--- src/rtl/array_shift_down_pkg.sv ---
// Shared types and constants for the heap array shift-down engine.
package zero_pkg;
    localparam int MemoryElementWidth = 12;
    localparam int NArea = 4;
    localparam int NArrays = 2;
    localparam int HeapDepth = NArea * NArrays;

    typedef logic [MemoryElementWidth-1:0] mem_word_t;

    typedef enum logic [2:0] {
        IDLE,
        CHECK,
        FETCH,
        CAPTURE,
        READ,
        WRITE,
        CLEAR,
        FINISH
    } shift_state_t;
endpackage

--- src/rtl/array_shift_down.sv ---
// Removes heap[base+pos], slides the tail of the array down one slot and shrinks its length.
// Define ARRAY_SHIFT_DOWN_CLEAR_EN to zero the vacated last slot before finishing.
module array_shift_down
    import zero_pkg::*;
(
    input  logic                          clock,
    input  logic                          reset,
    input  logic                          start,
    output logic                          ready,
    input  logic [MemoryElementWidth-1:0] array_in,
    input  logic [MemoryElementWidth-1:0] pos_in,
    input  logic [MemoryElementWidth-1:0] len_in,
    output logic [MemoryElementWidth-1:0] mem_addr,
    output logic                          mem_re,
    input  logic [MemoryElementWidth-1:0] mem_rdata,
    output logic                          mem_we,
    output logic [MemoryElementWidth-1:0] mem_wdata,
    output logic                          len_we,
    output logic [MemoryElementWidth-1:0] len_out,
    output logic                          done,
    output logic                          error,
    output logic [MemoryElementWidth-1:0] removed
);

    localparam mem_word_t One = mem_word_t'(1);
    localparam mem_word_t Two = mem_word_t'(2);
    localparam mem_word_t AreaSize = mem_word_t'(NArea);

`ifdef ARRAY_SHIFT_DOWN_CLEAR_EN
    localparam shift_state_t TailState = CLEAR;
`else
    localparam shift_state_t TailState = FINISH;
`endif

    shift_state_t state;
    mem_word_t    base_r;
    mem_word_t    pos_r;
    mem_word_t    len_r;
    mem_word_t    idx;
    logic         err_r;

    assign ready = (state == IDLE);

    // Sequencer: the completion flags are registered and pulse in the cycle after FINISH.
    always_ff @(posedge clock) begin
        if (reset) begin
            state   <= IDLE;
            base_r  <= '0;
            pos_r   <= '0;
            len_r   <= '0;
            idx     <= '0;
            err_r   <= 1'b0;
            done    <= 1'b0;
            error   <= 1'b0;
            len_we  <= 1'b0;
            len_out <= '0;
            removed <= '0;
        end else begin
            done   <= 1'b0;
            error  <= 1'b0;
            len_we <= 1'b0;
            case (state)
                IDLE: begin
                    if (start) begin
                        base_r <= array_in * AreaSize;
                        pos_r  <= pos_in;
                        len_r  <= len_in;
                        state  <= CHECK;
                    end
                end
                CHECK: begin
                    if (pos_r >= len_r || len_r > AreaSize) begin
                        err_r <= 1'b1;
                        state <= FINISH;
                    end else begin
                        err_r <= 1'b0;
                        state <= FETCH;
                    end
                end
                FETCH: state <= CAPTURE;
                CAPTURE: begin
                    removed <= mem_rdata;
                    idx     <= pos_r;
                    state   <= (pos_r + One < len_r) ? READ : TailState;
                end
                READ: state <= WRITE;
                WRITE: begin
                    idx   <= idx + One;
                    state <= (idx + Two < len_r) ? READ : TailState;
                end
                CLEAR: state <= FINISH;
                FINISH: begin
                    done   <= 1'b1;
                    error  <= err_r;
                    len_we <= ~err_r;
                    if (!err_r) len_out <= len_r - One;
                    state  <= IDLE;
                end
                default: state <= IDLE;
            endcase
        end
    end

    // Heap port is decoded from the state so read data lands in the following state.
    always_comb begin
        mem_re    = 1'b0;
        mem_we    = 1'b0;
        mem_addr  = '0;
        mem_wdata = '0;
        case (state)
            FETCH: begin
                mem_re   = 1'b1;
                mem_addr = base_r + pos_r;
            end
            READ: begin
                mem_re   = 1'b1;
                mem_addr = base_r + idx + One;
            end
            WRITE: begin
                mem_we    = 1'b1;
                mem_addr  = base_r + idx;
                mem_wdata = mem_rdata;
            end
            CLEAR: begin
                mem_we   = 1'b1;
                mem_addr = base_r + len_r - One;
            end
            default: ;
        endcase
    end

endmodule

--- config.mk ---
export PLATFORM = asap7
export DESIGN_NAME = array_shift_down
export DESIGN_NICKNAME = d
export VERILOG_FILES = /design/src/rtl/array_shift_down_pkg.sv /design/src/rtl/array_shift_down.sv
export SDC_FILE = /design/constraint.sdc
export NUM_CORES = 1
export LEC_CHECK = 0
export BUFFER_PORTS_ARGS = -buffer_cell BUFx3_ASAP7_75t_R
export CORE_MARGIN = 1
export CORE_UTILIZATION = 60
export CORNER = BC
export DETAILED_ROUTE_END_ITERATION = 10
export PLACE_DENSITY = 0.91
export SLEW_MARGIN = 15
export SYNTH_ARGS = -nofsm -noshare
export SYNTH_HDL_FRONTEND = slang
export SYNTH_SLANG_ARGS = --single-unit
--- constraint.sdc ---
# times in ps, capacitances in fF
create_clock -name clock -period 530 [get_ports clock]
set_input_delay 53 -clock clock [delete_from_list [all_inputs] [get_ports clock]]
set_output_delay 53 -clock clock [all_outputs]
set_load 0.5 [all_outputs]
==> results of run 1 <==
[report_power, final]
part           leakage [nW]  internal, mW  switching, mW
sequential             12.6         0.307          0.147
combinational          62.8         0.703          0.511
clock                  2.15         0.112         0.0893
total                  77.5          1.12          0.747
[worst max-delay path, cell delays in order, from the launching register on]
cell and delay, ps:
DFFHQNx1 73, NOR2x1 20, FAx1 27, INVx1 14, FAx1 26, XNOR2x2 28, XNOR2x2 27, OR3x1 29
OR4x1 38, OR3x1 25, XOR2x2 19, AO32x1 22, OR4x1 28, BUFx3 13
[cell usage in the layout (no fill, tap or decap), types with 6 or more instances in the layout]
cell type and count:
AOI21x1 8, OR3x1 39, XNOR2x2 54, BUFx4 9, MAJx2 14, NAND2x1 49, OA211x2 82, AND3x1 34
INVx1 93, OR2x2 30, XOR2x2 22, AO22x1 6, OR4x1 11, AO21x1 71, AND2x2 44, AO221x1 18
AO32x1 17, OAI21x1 14, OA21x2 31, DFFHQNx1 77, OAI22x1 6, BUFx3 107, NOR2x1 17
[flip-flops by register name, indices dropped and copies added, names as in the netlist]
name,cells
base_r,10
done,1
err_r,1
error,1
idx,12
len_out,12
len_r,12
len_we,1
pos_r,12
removed,12
state,3
[cells by family (layout without fill, tap and decap cells)]
family	after synthesis	count (layout)	share of synthesized area, %
compound gates	279	279	31.4
simple gates	241	241	21.2
buf+inv	175	216	10.4
xor+xnor	80	80	12.5
flops	77	77	21.9
fa+ha+maj	18	18	2.58
[layer usage]
layer | vias to the layer above | part of all wire, %
M6 | 0 | 0
M2 | 4448 | 32
M7 | - | 0
M5 | 0 | 4.0
M1 | 3123 | -
M4 | 107 | 15
M3 | 685 | 49
[how the worst max path moves through the flow]
stage | start | cells past startpoint | slack, ps | to
3_5_place_dp | idx[2] | 13 | 96 | mem_addr[11]
6_report | idx[2] | 13 | 37 | mem_addr[11]
4_1_cts | idx[2] | 13 | 41 | mem_addr[11]
5_1_grt | idx[2] | 13 | 25 | mem_addr[11]
3_3_place_gp | idx[2] | 13 | 100 | mem_addr[11]
2_1_floorplan | idx[2] | 13 | 133 | mem_addr[11]
[stage by stage]
step                std cells  total power, mW  instance area (sq um)  setup WS [ps]  hold slack (ps)
finish                   1007             1.87                    111           37.2             19.2
global route             1007             1.92                    111           25.0             16.7
CTS                      1007             1.86                    111           40.8             17.6
detailed placement        991             1.66                    108           96.3             45.6
global placement          991             1.65                    108            100             45.5
floorplan                 870             1.55                    103            133             44.4
[area by class of cell]
cell class / count / area (sq um) / area share (%)
well taps: 96 / 2.80 / 2.52
flip-flops and latches: 77 / 22.5 / 20.2
multi-input cells: 618 / 69.5 / 62.6
clock inverters: 3 / 0.714 / 0.643
inverters: 93 / 4.07 / 3.66
clock buffers: 13 / 2.14 / 1.93
repair buffers: 107 / 9.36 / 8.43
==> metrics.sh, run 1 <==
OUTCOME='finished, final reports clean'
POST_ROUTE_CELLS_DRIVE_ABOVE_1_SHARE_PCT=46.0
SETUP_VIOL=0
TIMING.HOLD.WORST_ENDPOINT='done'
POSTSYNTH.ASYNCRESETSHARE_PCT=0
CRITICAL_PATH_ARRIVAL_PS=440
SYNTH_WARNINGS=1
GRT_SETUP_UNREPAIRED='false'
HOLD_VIOL_FINAL=0
POWERDENSITY_mW_PER_MM2=16800
GLOBAL_ROUTE_WIRE_LENGTH_BEFORE_REPAIR_UM=3640
DRV.MAX_CAP_VIOLATION_COUNT=0
FINAL.FILL_COUNT=889
CELLLEAKAGEPOWER_nW=77.5
GRT_MAX_DEGREE=45
FIN_SKEW_PS=3.15
WORSTREGTOREGCELLS=7
H_TREE_LEVELS=3
MIN_DELAY_PATH_DEPTH=2
IO_BUFFERS=102
YOSYS_REGISTER_BITS=77
PORTS=105
POST-DP-HPWL_UM=1740
GP_ROUTABILITY_CONGESTION=0.625
SYNTH.CELL_AREA_SQ_UM=103
CRIT-REG2REG-CAPTURE='idx[8]'
ANTENNA-DIODE-COUNT=0
ROUTE.DETAILED.VIAS_PER_INST=8.30
GRT_OVERFLOW=0
INTERNAL_REG_TO_REG_SETUP_SLACK_PS=218
HOLDBUFCOUNTCTS=0
ROW_COUNT=48
POST_SYNTH_MAIN_AREA_CONTRIBUTORS='DFFHQNx1 22%, OA211x2 9.3%, XNOR2x2 8.4%, AO21x1 6.0%, BUFx2 4.4%'
CLK_PIN_SLEW_WORST_PATHS_PS=21
ROUTEDLENGTHM2_UM=750
SYNTH.LIB_CELLS_USED.DISTINCT=44
ROUTED-VIA-COUNT=8363
DR.FIRST_ITER.DRC_COUNT=294
DOMINANTREGCELLSYNTH='DFFHQNx1'
VIA_COUNT_OF_THE_FIRST_GLOBAL_ROUTING_PASS=7370
FIRST_PASS_ITERS=4
SYNTH.YOSYS.SEQ_AREA_SHARE_PCT=21.9
GLOBAL_ROUTE.USAGE.M2_PCT=27.5
CLOCKBUFFERDEPTH=2
ROUTE.M3.WL_UM=1160
POSTCTSRESIZEDCELLS=0
DETAIL_ROUTE.DRC_VIOLATIONS=0
POST-CTS-SETUP-BUFFERS=0
SYNTH.MOST_COMMON_CELL='INVx1'
REQUIRED_TIME_OF_THE_WORST_SETUP_PATH_PS=477
GRT_USAGE_PCT=12.4
WORST_IR_DROP_VDD_uV=4620
CTS_TREE='built'
FINALWORSTPATHREQUIREDPERIOD_PS=493
TOP_USAGE_LAYER='M2'
WORST-SLEW-PIN-TRANSITION_PS=138
SYNTHTOPCELLSBYCOUNT='93 x INVx1, 82 x OA211x2, 77 x DFFHQNx1, 71 x AO21x1, 62 x BUFx2'
DRTANTENNAVIOLNETS=0
WORST_SKEW_PAIR.LATE_LATENCY_PS=50
FINALSETUPTNS_PS=0
M4WIRELENGTH_UM=342
NETS=961
AREA_DELTA_SYNTH_FINAL_PCT=8.15
MIN_PERIOD_OVER_PERIOD_PCT=93.0
WORSTSETUPENDPOINTTYPE='output port'
START_UTIL_PCT=60.9
ROUTED_WIRELENGTH_UM=2350
SYNTHESIS.INSTANCES=870
FIN_UTIL_PCT=65.9
MAX-SLEW-MARGIN-REL_PCT=56.8
TRITONCTS_NUM_SINKS=77
SYNTH_TOP_CELL_AREA_SHARE_PCT=21.9
DETAIL_ROUTE.WL_PER_CELL_UM=2.33
DIE-HEIGHT_UM=15.1
TIMING_MAX_TRANSITION_VIOLATIONS_FINAL=0
GRTUSAGEM4_PCT=3.85
CRITPATHKIND='flip-flop to output port'
M3_USAGE_PCT=25.3
DIE_WIDTH_UM=15.1
MAX_CLOCK_FREQ_MHz=2030
NETLIST.TOP_CELL.BY_AREA='DFFHQNx1'
WORST_HOLD_PATH_CLASS='input pin to flip-flop'
SYNTH_FP_NETS=925
TIMING.HOLD.WORST.START='reset'
CRIT_REG_REG_STARTPOINT='state[2]'
CTS_BUFFERS=9
DIE_OUTLINE_AREA_SQ_UM=227
CRITPATHMAXFANOUT=12
CLOCK_ROOT_BUFFER_MASTER='BUFx4'
FP.COREAREA_SQ_UM=169
CRIT_PATH_START_KIND='flip-flop'
SYNTH.AVG_CELL_AREA_SQ_UM=0.118
Note: power is estimated with default switching activity, not from simulation.
==> run 2, diff against run 1 <==
--- a/config.mk
+++ b/config.mk
@@ -10,6 +10,7 @@
 export CORE_UTILIZATION = 60
 export CORNER = BC
 export DETAILED_ROUTE_END_ITERATION = 10
+export GPL_TIMING_DRIVEN = 0
 export PLACE_DENSITY = 0.91
 export SLEW_MARGIN = 15
 export SYNTH_ARGS = -nofsm -noshare
==> run 2 against run 1 <==
  * Clock skew is 0.27 ps higher
  * Sequential cell count stayed put
  * Fmax is 0.46% higher
  * Register-to-register slack better by 9.9 ps
  * Power is 1.7% higher
  * Final cell count is 7.5% higher
  * Clock-buffer cell count stayed put
  * Combinational power is 15% higher
  * Critical path type unchanged
==> metrics.sh, run 2 (synthesized netlist as in run 1, its figures left out) <==
PORTS=105
ROUTE.DETAILED.VIAS_PER_INST=8.06
WORST_SKEW_PAIR.LATE_LATENCY_PS=50
GLOBAL_ROUTE_WIRE_LENGTH_BEFORE_REPAIR_UM=3940
MIN_PERIOD_OVER_PERIOD_PCT=92.6
CRIT_PATH_START_KIND='flip-flop'
CELLLEAKAGEPOWER_nW=83.7
WORST_HOLD_PATH_CLASS='input pin to flip-flop'
SLOWEST_DELAY_PS=47
CRITICAL_PATH_ARRIVAL_PS=438
DRV.MAX_CAP_VIOLATION_COUNT=0
SETUP_VIOL=0
REQUIRED_TIME_OF_THE_WORST_SETUP_PATH_PS=477
COMMONEST_NON_FILL_NON_TAP_CELL_IN_THE_LAYOUT='BUFx3'
GRT_USAGE_PCT=13.7
FIN_TOTAL_PWR_mW=1.90
CRITPATHBUFINV=4
DETAIL_ROUTE.DRC_VIOLATIONS=0
GRT_MAX_DEGREE=14
NETS=1037
MIN_DELAY_PATH_DEPTH=2
TIMING_MAX_TRANSITION_VIOLATIONS_FINAL=0
VIA_COUNT_OF_THE_FIRST_GLOBAL_ROUTING_PASS=7804
FINALSETUPTNS_PS=0
POST_ROUTE_CELLS_DRIVE_ABOVE_1_SHARE_PCT=50.2
PATH_CELLS='BUFx2 -> INVx1 -> FAx1 -> INVx1 -> FAx1 -> XNOR2x2 -> XNOR2x2 -> OR3x1 -> OR4x1 -> OR3x1 -> XOR2x2 -> AO32x1 -> OR4x1 -> BUFx3'
MAX-SLEW-MARGIN-REL_PCT=79.6
POWERDENSITY_mW_PER_MM2=16300
WORST-SLEW-PIN-TRANSITION_PS=65.2
HOLDBUFCOUNTCTS=0
CRIT-REG2REG-CAPTURE='state[0]'
GRT_OVERFLOW=0
H_TREE_LEVELS=3
POSTCTSRESIZEDCELLS=0
FIN_UTIL_PCT=68.9
OUTCOME='finished, final reports clean'
M4WIRELENGTH_UM=373
IO_BUFFERS=101
FINALWORSTPATHREQUIREDPERIOD_PS=491
AREA_DELTA_SYNTH_FINAL_PCT=13.2
TIMING.HOLD.WORST.START='len_in[1]'
LAYOUT_COMMON_CELLS='111 x BUFx3, 93 x INVx1, 82 x OA211x2'
WORST_IR_DROP_VDD_uV=4440
CLK_PIN_SLEW_WORST_PATHS_PS=21
CRIT_SLOWEST_CELL='DFFHQNx1'
WORSTSETUPENDPOINTTYPE='output port'
ANTENNA-DIODE-COUNT=0
CRITPATHKIND='flip-flop to output port'
FP.COREAREA_SQ_UM=169
HOLD_VIOL_FINAL=0
GRT_SETUP_UNREPAIRED='false'
GP_ROUTABILITY_CONGESTION=0.648
ROUTED_WIRELENGTH_UM=2570
START_UTIL_PCT=60.9
FIRST_PASS_ITERS=4
ROUTE.M3.WL_UM=1280
CLOCKBUFFERDEPTH=2
POST-DP-HPWL_UM=2030
ROUTED-VIA-COUNT=8731
DETAIL_ROUTE.WL_PER_CELL_UM=2.37
WORST_PATH_DOMINANT_CELL_FAMILY='simple AND/OR/NAND/NOR gates'
CRITPATHMAXFANOUT=7
DIE_WIDTH_UM=15.1
INTERNAL_REG_TO_REG_SETUP_SLACK_PS=228
TRITONCTS_NUM_SINKS=77
FIN_SKEW_PS=3.43
CP-STARTPOINT='base_r[3]'
ROW_COUNT=48
TIMING.HOLD.WORST_ENDPOINT='len_r[1]'
CTS_TREE='built'
WORSTREGTOREGCELLS=10
CLOCK_ROOT_BUFFER_MASTER='BUFx4'
DR.FIRST_ITER.DRC_COUNT=342
CRIT_REG_REG_STARTPOINT='pos_r[3]'
DRTANTENNAVIOLNETS=0
POST-CTS-SETUP-BUFFERS=0
DIE_OUTLINE_AREA_SQ_UM=227
MAX_CLOCK_FREQ_MHz=2040
CTS_BUFFERS=9
DIE-HEIGHT_UM=15.1
ROUTEDLENGTHM2_UM=793
TIMING.HOLD.WS_PS=19.6
-- run 2: cell types whose count changed in the layout (fill, tap and decap cells not counted) --
cell,delta
BUFx2,+62
CKINVDCx5p33,-2
BUFx3,+4
INVx6,+1
INVx5,+1
BUFx24,-2
BUFx6f,+3
BUFx4f,+8
BUFx12,+1
-- run 2: worst max path at each step --
stage / cells after the start / end / slack, ps
after detailed placement: 14 / mem_addr[11] / 99
final: 14 / mem_addr[11] / 39
after CTS: 14 / mem_addr[11] / 42
after global routing: 14 / mem_addr[11] / 29
after floorplan: 13 / mem_addr[11] / 133
after global placement: 14 / mem_addr[11] / 100
-- run 2: layout make-up --
class / instances / area (sq um)
Buffer: 82 / 6.65
Clock buffer: 13 / 1.62
Clock inverter: 3 / 0.292
Fill cell: 871 / 52.4
Inverter: 93 / 4.07
Multi-Input combinational cell: 618 / 69.5
Sequential cell: 77 / 22.5
Tap cell: 96 / 2.80
Timing Repair Buffer: 101 / 8.84
-- run 2: through the flow --
step	setup WS, ps	instance area (sq um)	instances
2_1_floorplan	133	103	870
5_1_grt	29.2	116	1083
6_report	39.4	116	1083
4_1_cts	42.3	116	1083
3_3_place_gp	100	114	1067
3_5_place_dp	99.3	114	1067
-- run 2: where the power goes --
part | internal (mW) | switching, mW | total [mW]
registers | 0.306 | 0.0374 | 0.344
logic | 0.746 | 0.645 | 1.39
clock network | 0.0791 | 0.0862 | 0.165
total | 1.13 | 0.769 | 1.90
-- run 2: metal layers --
metal  vias up  GRT usage [%]  part of all wire (%)
M1        3275              -                     -
M2        4551           29.1                    31
M3         757           28.4                    50
M4         142           4.12                    15
M5           6           4.62                   4.7
M6           0          0.281                  0.27
M7           -              0                     0
